$ cat src/rtl/bf_tape_if.sv
// Command and tape-memory bundle for the tape driver.
// The slave modport is the driver; the master modport is the command source plus the tape memory.
interface bf_tape_if;
    logic       cmd_valid;
    logic [2:0] cmd_op;
    logic       cmd_ready;
    logic       done;
    logic [7:0] cell_value;
    logic       cell_zero;
    logic [5:0] addr;
    logic       bound_hit;
    logic [7:0] ptr_value;
    logic [7:0] ptr_new_value;
    logic       ptr_set_value;
    logic       ptr_move;
    logic       ptr_move_dir;
    logic       roll_back;

    modport slave (
        input  cmd_valid, cmd_op, ptr_value,
        output cmd_ready, done, cell_value, cell_zero, addr, bound_hit,
               ptr_new_value, ptr_set_value, ptr_move, ptr_move_dir, roll_back
    );

    modport master (
        output cmd_valid, cmd_op, ptr_value,
        input  cmd_ready, done, cell_value, cell_zero, addr, bound_hit,
               ptr_new_value, ptr_set_value, ptr_move, ptr_move_dir, roll_back
    );
endinterface

$ cat src/rtl/bf_tape_driver.sv
// Tape driver: turns one command into a single registered tape-memory strobe, then reports the cell.
// Optional macro SATURATE_ARITH_EN makes INC/DEC saturate at 255/0 instead of wrapping.
module bf_tape_driver (
    input  logic        working_clock,
    input  logic        reset,
    bf_tape_if.slave    bus
);
    localparam logic [1:0] ST_INIT   = 2'd0;
    localparam logic [1:0] ST_IDLE   = 2'd1;
    localparam logic [1:0] ST_ISSUE  = 2'd2;
    localparam logic [1:0] ST_SETTLE = 2'd3;

    localparam logic [2:0] OP_INC    = 3'b000;
    localparam logic [2:0] OP_DEC    = 3'b001;
    localparam logic [2:0] OP_RIGHT  = 3'b010;
    localparam logic [2:0] OP_LEFT   = 3'b011;
    localparam logic [2:0] OP_CLEAR  = 3'b100;
    localparam logic [2:0] OP_REWIND = 3'b101;
    localparam logic [2:0] OP_PEEK   = 3'b110;
    localparam logic [2:0] OP_NOP    = 3'b111;

    localparam logic [5:0] ADDR_LAST = 6'd63;

    logic [1:0] r_state;
    logic [5:0] r_addr;
    logic [7:0] r_cell_value;
    logic [7:0] r_ptr_new_value;
    logic       r_ptr_set_value;
    logic       r_ptr_move;
    logic       r_ptr_move_dir;
    logic       r_roll_back;
    logic       r_done;
    logic       r_bound_hit;
    logic       r_bound_pending;
    logic       r_is_nop;

    logic       w_accept;
    logic [7:0] w_inc_value;
    logic [7:0] w_dec_value;

    assign w_accept = (r_state == ST_IDLE) && bus.cmd_valid;

`ifdef SATURATE_ARITH_EN
    assign w_inc_value = (bus.ptr_value == 8'hFF) ? 8'hFF : bus.ptr_value + 8'd1;
    assign w_dec_value = (bus.ptr_value == 8'h00) ? 8'h00 : bus.ptr_value - 8'd1;
`else
    assign w_inc_value = bus.ptr_value + 8'd1;
    assign w_dec_value = bus.ptr_value - 8'd1;
`endif

    // Strobes default low every edge and are only raised on the accepting
    // edge, so each one is high for exactly the ISSUE cycle.
    always_ff @(posedge working_clock or posedge reset) begin
        if (reset) begin
            r_state         <= ST_INIT;
            r_addr          <= 6'd0;
            r_cell_value    <= 8'd0;
            r_ptr_new_value <= 8'd0;
            r_ptr_set_value <= 1'b0;
            r_ptr_move      <= 1'b0;
            r_ptr_move_dir  <= 1'b0;
            r_roll_back     <= 1'b0;
            r_done          <= 1'b0;
            r_bound_hit     <= 1'b0;
            r_bound_pending <= 1'b0;
            r_is_nop        <= 1'b0;
        end else begin
            r_ptr_set_value <= 1'b0;
            r_ptr_move      <= 1'b0;
            r_ptr_move_dir  <= 1'b0;
            r_roll_back     <= 1'b0;
            r_done          <= 1'b0;
            r_bound_hit     <= 1'b0;

            case (r_state)
                ST_INIT: begin
                    r_state <= ST_IDLE;
                end
                ST_IDLE: begin
                    if (w_accept) begin
                        r_state         <= ST_ISSUE;
                        r_is_nop        <= (bus.cmd_op == OP_NOP);
                        r_bound_pending <= 1'b0;
                        case (bus.cmd_op)
                            OP_INC: begin
                                r_ptr_new_value <= w_inc_value;
                                r_ptr_set_value <= 1'b1;
                            end
                            OP_DEC: begin
                                r_ptr_new_value <= w_dec_value;
                                r_ptr_set_value <= 1'b1;
                            end
                            OP_CLEAR: begin
                                r_ptr_new_value <= 8'd0;
                                r_ptr_set_value <= 1'b1;
                            end
                            OP_RIGHT: begin
                                if (r_addr == ADDR_LAST) begin
                                    r_bound_pending <= 1'b1;
                                end else begin
                                    r_ptr_move     <= 1'b1;
                                    r_ptr_move_dir <= 1'b1;
                                    r_addr         <= r_addr + 6'd1;
                                end
                            end
                            OP_LEFT: begin
                                if (r_addr == 6'd0) begin
                                    r_bound_pending <= 1'b1;
                                end else begin
                                    r_ptr_move <= 1'b1;
                                    r_addr     <= r_addr - 6'd1;
                                end
                            end
                            OP_REWIND: begin
                                r_roll_back <= 1'b1;
                                r_addr      <= 6'd0;
                            end
                            default: begin
                                // PEEK and NOP touch nothing on the tape.
                            end
                        endcase
                    end
                end
                ST_ISSUE: begin
                    r_state <= ST_SETTLE;
                end
                default: begin
                    // SETTLE: memory has absorbed the strobe, so ptr_value is the result.
                    r_state     <= ST_IDLE;
                    r_done      <= 1'b1;
                    r_bound_hit <= r_bound_pending;
                    if (!r_is_nop) begin
                        r_cell_value <= bus.ptr_value;
                    end
                end
            endcase
        end
    end

    assign bus.cmd_ready     = (r_state == ST_IDLE);
    assign bus.done          = r_done;
    assign bus.cell_value    = r_cell_value;
    assign bus.cell_zero     = (r_cell_value == 8'd0);
    assign bus.addr          = r_addr;
    assign bus.bound_hit     = r_bound_hit;
    assign bus.ptr_new_value = r_ptr_new_value;
    assign bus.ptr_set_value = r_ptr_set_value;
    assign bus.ptr_move      = r_ptr_move;
    assign bus.ptr_move_dir  = r_ptr_move_dir;
    assign bus.roll_back     = r_roll_back;
endmodule

$ cat src/flat_wrapper.sv
// flat-port wrapper written by rule: the top's interface ports become plain ports
module bf_tape_driver_flat 
  (working_clock, reset, bus_cmd_valid, bus_cmd_op, bus_ptr_value, bus_cmd_ready, bus_done, bus_cell_value, bus_cell_zero, bus_addr, bus_bound_hit, bus_ptr_new_value, bus_ptr_set_value, bus_ptr_move, bus_ptr_move_dir, bus_roll_back);
  bf_tape_if bus_i ();
  input  logic working_clock;
  input  logic reset;
  input wire logic [$bits(bus_i.cmd_valid)-1:0] bus_cmd_valid;
  input wire logic [$bits(bus_i.cmd_op)-1:0] bus_cmd_op;
  input wire logic [$bits(bus_i.ptr_value)-1:0] bus_ptr_value;
  output wire logic [$bits(bus_i.cmd_ready)-1:0] bus_cmd_ready;
  output wire logic [$bits(bus_i.done)-1:0] bus_done;
  output wire logic [$bits(bus_i.cell_value)-1:0] bus_cell_value;
  output wire logic [$bits(bus_i.cell_zero)-1:0] bus_cell_zero;
  output wire logic [$bits(bus_i.addr)-1:0] bus_addr;
  output wire logic [$bits(bus_i.bound_hit)-1:0] bus_bound_hit;
  output wire logic [$bits(bus_i.ptr_new_value)-1:0] bus_ptr_new_value;
  output wire logic [$bits(bus_i.ptr_set_value)-1:0] bus_ptr_set_value;
  output wire logic [$bits(bus_i.ptr_move)-1:0] bus_ptr_move;
  output wire logic [$bits(bus_i.ptr_move_dir)-1:0] bus_ptr_move_dir;
  output wire logic [$bits(bus_i.roll_back)-1:0] bus_roll_back;
  assign bus_i.cmd_valid = bus_cmd_valid;
  assign bus_i.cmd_op = bus_cmd_op;
  assign bus_i.ptr_value = bus_ptr_value;
  assign bus_cmd_ready = bus_i.cmd_ready;
  assign bus_done = bus_i.done;
  assign bus_cell_value = bus_i.cell_value;
  assign bus_cell_zero = bus_i.cell_zero;
  assign bus_addr = bus_i.addr;
  assign bus_bound_hit = bus_i.bound_hit;
  assign bus_ptr_new_value = bus_i.ptr_new_value;
  assign bus_ptr_set_value = bus_i.ptr_set_value;
  assign bus_ptr_move = bus_i.ptr_move;
  assign bus_ptr_move_dir = bus_i.ptr_move_dir;
  assign bus_roll_back = bus_i.roll_back;
  bf_tape_driver u_core (.working_clock(working_clock), .reset(reset), .bus(bus_i));
endmodule
$ cat config.mk
export PLATFORM = ihp-sg13g2
export DESIGN_NAME = bf_tape_driver_flat
export DESIGN_NICKNAME = d
export VERILOG_FILES = /design/src/rtl/bf_tape_if.sv /design/src/rtl/bf_tape_driver.sv /design/src/flat_wrapper.sv
export SDC_FILE = /design/constraint.sdc
export NUM_CORES = 1
export LEC_CHECK = 0
export BUFFER_PORTS_ARGS = -buffer_cell sg13g2_buf_4
export CORE_MARGIN = 17
export CORE_UTILIZATION = 35
export DETAILED_ROUTE_END_ITERATION = 8
export GPL_ROUTABILITY_DRIVEN = 0
export GPL_TIMING_DRIVEN = 0
export PLACE_DENSITY = 0.62
export SYNTH_ARGS = -nofsm -noshare
export SYNTH_HDL_FRONTEND = slang
export SYNTH_SLANG_ARGS = --single-unit
$ cat constraint.sdc
create_clock -name working_clock -period 1.56 [get_ports working_clock]
set_clock_uncertainty 0.1 [all_clocks]
set_input_delay 0.078 -clock working_clock [delete_from_list [all_inputs] [get_ports working_clock]]
set_output_delay 0.078 -clock working_clock [all_outputs]
set_load 0.05 [all_outputs]
# Yosys cells after proc, flatten, opt, wreduce, memory -nomap -nowiden

Index checks and enable logic that the tools add are counted.

Add/sub/neg operators: 4
Equal/unequal tests: 12
Multiplexer cells: 25
Bitwise gates (word level): 2
Reduce and logical (&&, ||, !) cells: 13

Operators by type and width:

| cell                                              | number |
|---|---|
| one-hot mux 8 bit (3 select lines)                | 1 |
| one-hot mux 6 bit (3 select lines)                | 1 |
| 2-to-1 mux 1 bit                                  | 17 |
| 2-to-1 mux 6 bit                                  | 2 |
| == test 3 bit (second input constant)             | 3 |
| adder 8 x 1 -> 8 bit (second input constant)      | 1 |
| zero test 8 bit                                   | 1 |
| subtractor 8 x 1 -> 8 bit (second input constant) | 1 |
| adder 6 x 1 -> 6 bit (second input constant)      | 1 |
| == test 3 x 2 -> 1 bit (second input constant)    | 2 |
| == test 6 bit (second input constant)             | 1 |
| zero test 6 bit                                   | 1 |
| nonzero test 3 bit                                | 2 |
| OR reduction 3 bit                                | 2 |
| subtractor 6 x 1 -> 6 bit (second input constant) | 1 |
| AND reduction 5 bit                               | 1 |
| != test 2 bit (second input constant)             | 2 |
| one-hot mux 1 bit (2 select lines)                | 2 |
| one-hot mux 2 bit (2 select lines)                | 1 |
| AND reduction 2 bit                               | 2 |
| == test 3 x 1 -> 1 bit (second input constant)    | 1 |
| zero test 3 bit                                   | 1 |
| AND reduction 3 bit                               | 1 |
| == test 2 x 1 -> 1 bit (second input constant)    | 1 |
| 6 further kinds                                   | 7 |

Flip-flop bits (word level): 32
Bits of input ports: 14
Output and inout port bits: 30
Word-level logic and storage cells: 68

# Logic depth before layout (Yosys ltp)

Gate-level depths: netlist (run 1).

Depth in word-level cells: 5
Mapped depth: 8
Gate-level depth less buffers: 6

# Least setup slack after synthesis (run 1)

No wires, ideal clock.

Path kind: reg2reg
From: reg u_core.r_addr[0] (netlist: u_core.bus.addr[0])
To: reg u_core.r_addr[1] (netlist: u_core.bus.addr[1])
Library setup time: 0.120 ns
Arrival: 1.258 ns
Required time: 1.340 ns
Path slack: 0.082 ns
Cell stages (with the launch flop): 9
Path buffers: 2
Period minus slack after synthesis: 1.478 ns
Path through: dfrbpq_1 > buf_8 > and4_1 > and4_1 > or3_1 > buf_8 > inv_8 > mux2_1 > a21o_1

Cells in the longest elaborated chain, start to end: 3
Elaborated cells on any way between the ends: 10
Those cells by class: add/sub (2); eq/ne (3); mux (3); reduce/logical (2)

Ends and longest elaborated chain:

| what                                                                             | RTL line              | source |
|---|---|---|
| start, declared                                                                  | bf_tape_driver.sv:25  | `logic [5:0] r_addr;` |
| start signal, assigned                                                           | bf_tape_driver.sv:103 | `r_addr <= r_addr + 6'd1;` |
| start signal, assigned                                                           | bf_tape_driver.sv:111 | `r_addr <= r_addr - 6'd1;` |
| subtractor 6 x 1 -> 6 bit, or another cell as far along                          | bf_tape_driver.sv:111 |  |
| 2-to-1 mux 6 bit, or another cell as far along                                   | bf_tape_driver.sv:107 | `if (r_addr == 6'd0) begin` |
| one-hot mux 6 bit (3 select lines) / AND reduction 5 bit (equally long branches) | --                    |  |

Parallel ways exist; a longest one is shown, timed or not. The select of a mux whose other input is x is not followed.
A chain may end at the register's enable or synchronous reset.

# Worst setup path in the final report (run 1)

Same ends and word-level chain as after synthesis.

==> results of run 1 <==
==> critical path, stage by stage (launching register included) <==
cell and delay (ps):
dfrbpq_1 210, buf_8 90, buf_2 110, and4_1 200, and4_1 190, or3_1 100
buf_8 90, inv_8 30, mux2_1 120, a21o_1 120
==> Yosys cell counts (all sizes together) <==
cell type and count:
a21o 4, a21oi 2, a22oi 3, and2 4, and3 1, and4 2
buf 8, dfrbpq 32, inv 9, mux2 13, nand2 15, nand2b 5
nand3 6, nand3b 2, nand4 3, nor2 8, nor2b 5, nor3 8
nor4 6, o21ai 15, or2 3, or3 2, or4 1, xnor2 6
xor2 5
==> per-stage QoR <==
| stage | total power, mW | setup WS, ps | hold WS [ps] | util, % | area, sq um |
|---|---|---|---|---|---|
| floorplan | 2.35 | 82.0 | 36.7 | - | 3010 |
| global placement | 2.77 | 197 | 152 | 43.1 | 3600 |
| detailed placement | 2.80 | 29.1 | 152 | 44.0 | 3680 |
| CTS | 3.20 | 11.3 | 84.1 | 47.3 | 3950 |
| global route | 3.33 | 10.1 | 88.5 | 47.3 | 3960 |
| finish | 3.18 | 93.6 | 84.6 | 47.3 | 3960 |
==> metal layers <==
layer   GRT usage (%)  vias to the layer above  wire length (microns)
Metal4              0                        0                     33
Metal5              0                        -                      0
Metal1              -                      744                      -
Metal2           13.9                      594                   3180
Metal3           8.56                        4                   2630
==> how the worst max path moves through the flow <==
stage	cells past startpoint	slack (ps)	endpoint
after floorplan	8	80	u_core.bus.addr[1]
after global placement	8	200	u_core.bus.addr[3]
after detailed placement	9	30	u_core.bus.addr[1]
after CTS	9	10	u_core.bus.addr[1]
after global routing	9	10	u_core.bus.addr[3]
final	9	90	u_core.bus.addr[1]
==> cells by family (layout without fill, tap and decap cells) <==
| kind of cell | Yosys count | count (layout) | synth area share [%] |
|---|---|---|---|
| AND/OR/NAND/NOR | 71 | 71 | 21.7 |
| flip-flops | 32 | 32 | 52.1 |
| AO/OA/AOI/OAI | 24 | 24 | 7.90 |
| buffers and inverters | 17 | 86 | 5.13 |
| multiplexers | 13 | 13 | 7.84 |
| XOR/XNOR | 11 | 11 | 5.31 |
==> state kept, by name (all words and copies together) (netlist names) <==
signal / cells
u_core.bus.addr: 6
u_core.bus.bound_hit: 1
u_core.bus.cell_value: 8
u_core.bus.done: 1
u_core.bus.ptr_move: 1
u_core.bus.ptr_move_dir: 1
u_core.bus.ptr_new_value: 8
u_core.bus.ptr_set_value: 1
u_core.bus.roll_back: 1
u_core.r_bound_pending: 1
u_core.r_is_nop: 1
u_core.r_state: 2
==> layout by cell type, fill, tap and decap left out <==
| cell type | instances |
|---|---|
| buf_4 | 50 |
| dfrbpq_1 | 32 |
| nand2_1 | 15 |
| o21ai_1 | 15 |
| buf_1 | 14 |
| mux2_1 | 13 |
| dlygate4sd3_1 | 9 |
| inv_1 | 8 |
| nor3_1 | 8 |
| nor2_1 | 8 |
| nor4_1 | 6 |
| nand3_1 | 6 |
| xnor2_1 | 6 |
| nand2b_1 | 5 |
| nor2b_1 | 5 |
| xor2_1 | 5 |
| and2_1 | 4 |
| a21o_1 | 4 |
| or2_1 | 3 |
| nand4_1 | 3 |
| a22oi_1 | 3 |
| buf_8 | 2 |
| or3_1 | 2 |
| and4_1 | 2 |
| buf_2 | 2 |
| nand3b_1 | 2 |
| a21oi_1 | 2 |
| inv_8 | 1 |
| or4_1 | 1 |
| and3_1 | 1 |
==> what timing repair did <==
| action | 4_1_cts | 5_1_grt |
|---|---|---|
| hold endpoints to repair | 12 | 0 |
| hold buffers | 9 | 0 |
| setup endpoints to repair | 0 | 5 |
| resized for setup | 0 | 1 |
==> power groups by stage <==
stage / Combinational [mW] / Clock [mW] / Sequential (mW)
3_5_place_dp: 1.17 / 0 / 1.63
6_report: 1.17 / 0.397 / 1.61
4_1_cts: 1.18 / 0.403 / 1.62
2_1_floorplan: 0.344 / 0 / 2.01
5_1_grt: 1.25 / 0.444 / 1.64
3_3_place_gp: 1.13 / 0 / 1.64
==> area by class of cell <==
class | count | area share [%]
plain buffers | 8 | 2.34
multi-input cells | 119 | 32.5
repair buffers | 60 | 20.6
inverters | 9 | 1.56
flip-flops and latches | 32 | 39.6
clock buffers | 9 | 3.30
==> run_results.csv, run 1 <==
group,metric,value,unit
place,dp_hpwl,4.55,mm
worst_setup_path,required,1570,ps
finish,seqCellArea,1570,sq um
power_and_ir_drop,pwr-share-clk,12.5,%
worst_setup_path,r2r_slack,90,ps
drt,antenna_left,0,
worst_setup_path,rr_startpoint,"u_core.bus.addr[0]",
floorplanning,start_util,36.0,%
floorplanning,dieArea,16100,sq um
synthesis,synth_area,3010,sq um
finish,final_cells,237,
global_route,grt_antenna_before_repair,0,
worst_setup_path,r2r-end,"u_core.bus.addr[1]",
min_path,min_path_type,"in2reg",
sta,fin_setup_tns,0,ps
worst_setup_path,critPathKind,"reg2reg",
sta,final.period_utilization,94.0,%
power_and_ir_drop,pwr-share-seq,50.7,%
finish,area_growth,31.5,%
clocking,cts.sink_count,32,
drt,wl,5.85,mm
clocking,h-tree-depth,3,
sta,rsz0062_at_grt,"no",
sta,hold_viol_final,0,
worst_setup_path,critPathMaxFanout,8,
place,placed_cells,219,
sta,drv_fanout,0,
sta,maxSlewViolCount,0,
drt,wl_per_cell,24.7,microns
sta,relSlewSlack,81.2,%
floorplanning,dieWidth,127,microns
drt,dr.pass1.iters,4,
global_route,grt_pass1_wl,9.39,mm
global_route,track_usage,5.45,%
power_and_ir_drop,switching_share,31.4,%
synthesis,synthTopCellsByArea,"dfrbpq_1 (52%), mux2_1 (7.8%), o21ai_1 (4.5%), nand2_1 (3.6%), xnor2_1 (2.9%)",
finish,diodes,0,
sta,worstMarginPinSlew,472,ps
worst_setup_path,cp-startpoint,"u_core.bus.addr[0]",
job,maxCapViolCount,0,
finish,multiInputGateArea,1290,sq um
clocking,clock-root-buffer,"buf_4",
synthesis,synth_cell_types,28,
clocking,cts_buffer_depth,2,
synthesis,yosys_warnings,1,
floorplanning,n_tap_cell,0,
synthesis,synth_top_cell_area_share,52.1,%
finish,fill_cells,497,
synthesis,synth_area_leader_cell,"dfrbpq_1",
place,portBuffers,41,
sta,period_needed,1470,ps
drt,via_per_inst,5.66,
finish,drive_gt1_share,23.2,%
floorplanning,placementRows,24,
clocking,clkLatencyLatePin,220,ps
min_path,hold-path-endpoint,"u_core.bus.ptr_new_value[6]",
drt,vias,1342,
min_path,hold_depth,5,
sta,fmax,682,MHz
global_route,gr-total-overflow,0,
power_and_ir_drop,pwr-share-comb,36.8,%
clocking,cts_buffers,9,
worst_setup_path,endpoint_kind,"register",
worst_setup_path,reg2regPathDepth,9,
drt,drt_iter0_markers,85,
worst_setup_path,start_kind,"register",
power_and_ir_drop,vdd_ir_drop_max,8.26,mV
global_route,first_global_vias,1466,
worst_setup_path,cp.arrival,1480,ps
power_and_ir_drop,p_int,2.18,mW
synthesis,synth_nets,182,
synthesis,avgSynthCellArea,17.9,sq um
floorplanning,core,8360,sq um
synthesis,yosys_register_bits,32,
power_and_ir_drop,p_per_area,804,nW/um^2
min_path,min-delay-start,"bus_cmd_valid",
drt,drc,0,
floorplanning,io_pins,44,
clocking,clk_pin_slew_worst_paths,40,ps
power_and_ir_drop,p_switching,0.999,mW
finish,nets,253,
global_route,grt_max_degree,9,
power_and_ir_drop,p_leak,303,nW
synthesis,netlist_instances,168,
sta,setup-violations-final,0,
synthesis,seq_area_frac_synth,52.1,%
clocking,cts_tree,"done",
status,outcome,"finished, final reports clean",
floorplanning,fp.dieH,127,microns
clocking,cts_setup_buffers,0,
No activity file was read; power rests on OpenSTA's default activity.
==> run 2: changes to the inputs <==
==> constraint.sdc (replaced) <==
create_clock -name working_clock -period 1.56 [get_ports working_clock]
set_clock_uncertainty 0.1 [all_clocks]
set_input_delay 0.312 -clock working_clock [delete_from_list [all_inputs] [get_ports working_clock]]
set_output_delay 0.312 -clock working_clock [all_outputs]
set_load 0.05 [all_outputs]
==> run 2 against run 1 <==
Compared with the run above: die area unchanged; global-route usage is 0.15 points lower; wire length fell by 3.4%; sequential power is essentially flat; flip-flop and latch count unchanged.
==> run_results.csv, run 2 (synthesis results as in run 1) <==
group,metric,value,unit
clocking,clkLatencyLatePin,220,ps
clocking,clk_pin_slew_worst_paths,40,ps
power_and_ir_drop,switching_share,31.4,%
finish,multiInputGateArea,1290,sq um
clocking,cts_setup_buffers,0,
sta,final.period_utilization,94.0,%
sta,fmax,682,MHz
finish,mostFrequentLayoutCells,"buf_4 (50), dfrbpq_1 (32), nand2_1 (15), o21ai_1 (15), buf_1 (14)",
floorplanning,placementRows,24,
power_and_ir_drop,p_switching,0.991,mW
status,outcome,"finished, final reports clean",
worst_setup_path,slowest_delay,210,ps
clocking,cts.sink_count,32,
sta,setup-violations-final,0,
clocking,cts_buffer_depth,2,
min_path,min-delay-start,"bus_cmd_op[0]",
global_route,use_metal4,0,%
drt,wl,5.65,mm
place,portBuffers,41,
worst_setup_path,start_kind,"register",
floorplanning,dieArea,16100,sq um
drt,wl_per_cell,24.8,microns
drt,dr.pass1.iters,4,
worst_setup_path,cp.arrival,1480,ps
sta,fin_setup_tns,0,ps
floorplanning,fp.dieH,127,microns
clocking,cts_buffers,9,
floorplanning,io_pins,44,
finish,fin_util,45.6,%
worst_setup_path,critPathMaxFanout,8,
place,dp_hpwl,4.55,mm
sta,maxSlewViolCount,0,
job,maxCapViolCount,0,
finish,diodes,0,
global_route,grt_max_degree,9,
drt,via_per_inst,5.73,
sta,relSlewSlack,81.4,%
global_route,grt_antenna_before_repair,0,
power_and_ir_drop,p_leak,308,nW
worst_setup_path,required,1570,ps
clocking,clock-root-buffer,"buf_4",
drt,antenna_left,0,
worst_setup_path,cp-startpoint,"u_core.bus.addr[0]",
global_route,busiest_layer,"Metal2",
floorplanning,n_tap_cell,0,
worst_setup_path,critPathKind,"reg2reg",
sta,worstMarginPinSlew,466,ps
drt,vias,1307,
power_and_ir_drop,p_per_area,830,nW/um^2
worst_setup_path,rr_startpoint,"u_core.bus.addr[0]",
global_route,metal3_usage,8.42,%
min_path,min_path_type,"in2reg",
global_route,first_global_vias,1422,
sta,drv_fanout,0,
floorplanning,dieWidth,127,microns
power_and_ir_drop,vdd_ir_drop_max,6.24,mV
power_and_ir_drop,p_int,2.17,mW
worst_setup_path,path_cells,"buf_8, buf_2, and4_1, and4_1, or3_1, buf_8, inv_8, mux2_1, a21o_1",
drt,drc,0,
finish,area_growth,26.6,%
clocking,h-tree-depth,3,
global_route,grt_pass1_wl,9.11,mm
sta,hold_viol_final,0,
global_route,grtUsagemetal2,13.4,%
floorplanning,start_util,36.0,%
finish,fill_cells,512,
sta,period_needed,1470,ps
finish,layout_commonest_cell,"buf_4",
power_and_ir_drop,pwr-share-seq,51.0,%
finish,nets,244,
power_and_ir_drop,pwr-share-comb,36.5,%
clocking,cts_tree,"done",
drt,drt_iter0_markers,83,
worst_setup_path,cp_slowest_cell,"dfrbpq_1",
global_route,gr-total-overflow,0,
finish,seqCellArea,1570,sq um
worst_setup_path,endpoint_kind,"register",
floorplanning,core,8360,sq um
power_and_ir_drop,pwr-share-clk,12.5,%
global_route,track_usage,5.30,%
sta,rsz0062_at_grt,"no",
finish,drive_gt1_share,24.1,%
==> run 2: timing repair <==
action / CTS / global route
setup endpoints to repair: 0 / 5
resized for setup: 0 / 1
hold buffers: 0 / 0
==> run 2: final cells by class <==
cell class / count / area share [%]
multi-input cells: 119 / 33.8
clock buffers: 9 / 3.43
flip-flops and latches: 32 / 41.2
repair buffers: 51 / 17.6
inverters: 9 / 1.62
plain buffers: 8 / 2.43
==> run 2: worst max-delay path, delay by kind of cell, from the launching register on <==
kind / cells / cell delay, ps
muxes: 1 / 120
and+or+nand+nor: 3 / 490
AOI/OAI and AO/OA: 1 / 120
buffers and inverters: 4 / 320
DFF: 1 / 210
==> run 2: metrics by stage <==
step                cell area (sq um)  power (mW)  hold WS (ps)  std cells  setup slack (ps)
finish                           3810        3.16           153        228              93.5
global route                     3810        3.32           146        228              10.1
CTS                              3810        3.19           149        228              11.3
detailed placement               3680        2.80           170        219              19.8
global placement                 3600        2.77           171        209              64.4
floorplan                        3010        2.35           155        168              82.0
==> run 2: layer usage <==
metal | up-vias | wire, microns
Metal3 | 10 | 2590
Metal2 | 569 | 3010
Metal1 | 728 | -
Metal4 | 0 | 55
Metal5 | - | 0
==> run 2: power by group through the flow <==
stage / sequential (mW) / clock (mW) / combinational [mW]
2_1_floorplan: 2.01 / 0 / 0.344
3_3_place_gp: 1.64 / 0 / 1.13
3_5_place_dp: 1.63 / 0 / 1.17
4_1_cts: 1.62 / 0.403 / 1.17
5_1_grt: 1.64 / 0.444 / 1.23
6_report: 1.61 / 0.395 / 1.15
==> run 2: final timing paths <==
path / slack [ps] / cells after the start / to
max in group asynchronous: 430 / 5 / u_core.bus.ptr_new_value[7]
setup reg to reg: 90 / 9 / u_core.bus.addr[1]
min in group asynchronous: 380 / 3 / u_core.bus.cell_value[5]
setup / recovery: 90 / 9 / u_core.bus.addr[1]
hold / removal: 150 / 2 / u_core.bus.ptr_move_dir
hold reg to reg: 180 / 1 / u_core.bus.bound_hit
==> run 3: changes to the inputs <==
Settings changed: CORE_MARGIN 17 to 20, GPL_TIMING_DRIVEN 0 to 1.
Clock period 1.56 ns to 1.5 ns, I/O delays scaled along.
==> run 3 against run 2 <==
Compared with the run above: wire length about the same; first-iteration DRC count down 22%; sequential power up 4%; final area down 0.19%; largest power group unchanged; highest routed layer unchanged.
==> run_results.csv, run 3 (synthesis results as in run 1) <==
group,metric,value,unit
status,outcome,"finished, final reports clean",
power_and_ir_drop,power,3.27,mW
finish,fill_cells,481,
finish,nets,246,
sta,rsz0062_at_grt,"no",
sta,worstMarginPinSlew,236,ps
worst_setup_path,cp.arrival,1340,ps
clocking,cts.sink_count,32,
clocking,clk_pin_slew_worst_paths,40,ps
clocking,cts_buffer_depth,2,
global_route,first_global_vias,1356,
global_route,grt_pass1_wl,8.96,mm
drt,metal2_length,2.96,mm
floorplanning,start_util,37.5,%
floorplanning,dieWidth,133,microns
drt,vias,1343,
global_route,gr-total-overflow,0,
power_and_ir_drop,pwr-share-comb,36.5,%
floorplanning,core,8010,sq um
worst_setup_path,start_kind,"register",
clocking,clock-root-buffer,"buf_4",
worst_setup_path,reg2regPathDepth,6,
global_route,grt_max_degree,9,
place,dp_hpwl,4.68,mm
place,portBuffers,43,
finish,area_growth,26.4,%
worst_setup_path,critPathMaxFanout,6,
global_route,track_usage,4.68,%
power_and_ir_drop,pwr-share-clk,12.3,%
clocking,cts_tree,"done",
power_and_ir_drop,vdd_ir_drop_max,5.46,mV
clocking,cts_setup_buffers,0,
sta,final.period_utilization,88.9,%
drt,via_per_inst,5.84,
worst_setup_path,cp_slowest_cell,"dfrbpq_1",
floorplanning,n_tap_cell,0,
sta,fmax,750,MHz
global_route,grt_antenna_before_repair,0,
worst_setup_path,slowest_delay,240,ps
finish,drive_gt1_share,23.0,%
power_and_ir_drop,switching_share,31.8,%
power_and_ir_drop,pwr-share-seq,51.2,%
sta,fin_setup_tns,0,ps
power_and_ir_drop,p_switching,1.04,mW
power_and_ir_drop,p_leak,286,nW
sta,setup-violations-final,0,
drt,drc,0,
finish,fin_util,47.4,%
clocking,clkLatencyLatePin,220,ps
drt,dr.pass1.iters,4,
finish,layout_commonest_cell,"buf_4",
worst_setup_path,crit_top_cell,"and4_1",
floorplanning,fp.dieH,133,microns
drt,antenna_left,0,
clocking,holdBufCountCts,0,
drt,wl,5.65,mm
power_and_ir_drop,p_int,2.23,mW
finish,mostFrequentLayoutCells,"buf_4 (52), dfrbpq_1 (32), buf_1 (18)",
sta,period_needed,1330,ps
drt,wl_metal4,45,microns
sta,holdWs,159,ps
clocking,post_cts_resized,0,
min_path,min_path_type,"in2reg",
finish,diodes,0,
worst_setup_path,critPathKind,"reg2reg",
drt,wl_per_cell,24.6,microns
worst_setup_path,required,1500,ps
clocking,cts_buffers,9,
worst_setup_path,endpoint_kind,"register",
floorplanning,placementRows,23,
min_path,hold_depth,2,
power_and_ir_drop,p_per_area,861,nW/um^2
sta,relSlewSlack,90.6,%
sta,hold_viol_final,0,
worst_setup_path,path_cells,"and4_1, and4_1, or3_1, buf_1, nor3_1, a21o_1",
sta,drv_fanout,0,
drt,drt_iter0_markers,65,
job,maxCapViolCount,0,
drt,wl_metal3,2.65,mm
sta,maxSlewViolCount,0,
floorplanning,dieArea,17600,sq um
clocking,h-tree-depth,3,
floorplanning,io_pins,44,
## run 3: cell types whose count changed in the layout (fill, tap and decap cells not counted), sizes merged
cell,before,now
buf,68,70
## run 3: worst paths after layout
| kind | start | to | slack (ps) |
|---|---|---|---|
| worst max-delay path | u_core.bus.addr[3] | u_core.bus.addr[1] | 170 |
| worst min-delay path | bus_cmd_op[0] | u_core.bus.ptr_move_dir | 160 |
| worst max register to register | u_core.bus.addr[3] | u_core.bus.addr[1] | 170 |
| worst min register to register | u_core.r_bound_pending | u_core.bus.bound_hit | 180 |
| max in group asynchronous | reset | u_core.bus.ptr_new_value[7] | 690 |
| min in group asynchronous | reset | u_core.bus.cell_value[4] | 340 |
## run 3: final cells by class
class                           count  area (sq um)  share of cell area, %
Timing Repair Buffer               61           755                   19.9
Sequential cell                    32          1570                   41.2
Inverter                            9          61.7                   1.62
Clock buffer                        9           131                   3.44
Multi-Input combinational cell    119          1290                   33.8
## run 3: worst max-delay path, delay by kind of cell (launching register included)
kind                   cells  cell delay (ps)
buffers and inverters      1              150
AOI/OAI and AO/OA          1              110
DFF                        1              240
and+or+nand+nor            4              620
## run 3: stage by stage
| stage | setup WS, ps | instance area [sq um] | cells |
|---|---|---|---|
| 2_1_floorplan | 22.0 | 3010 | 168 |
| 3_3_place_gp | 139 | 3670 | 221 |
| 3_5_place_dp | 133 | 3670 | 221 |
| 4_1_cts | 165 | 3800 | 230 |
| 5_1_grt | 76.2 | 3800 | 230 |
| 6_report | 166 | 3800 | 230 |
## run 3: power groups by stage
| stage | sequential, mW | combinational [mW] | clock, mW |
|---|---|---|---|
| finish | 1.68 | 1.19 | 0.403 |
| global route | 1.71 | 1.27 | 0.447 |
| CTS | 1.68 | 1.21 | 0.416 |
| detailed placement | 1.69 | 1.21 | 0 |
| global placement | 1.69 | 1.21 | 0 |
| floorplan | 2.09 | 0.358 | 0 |
## run 3: metal layers
metal / global-route usage (%) / part of all wire (%)
Metal2: 11.4 / 52
Metal3: 7.74 / 47
Metal4: 0 / 0.80
Metal5: 0 / 0
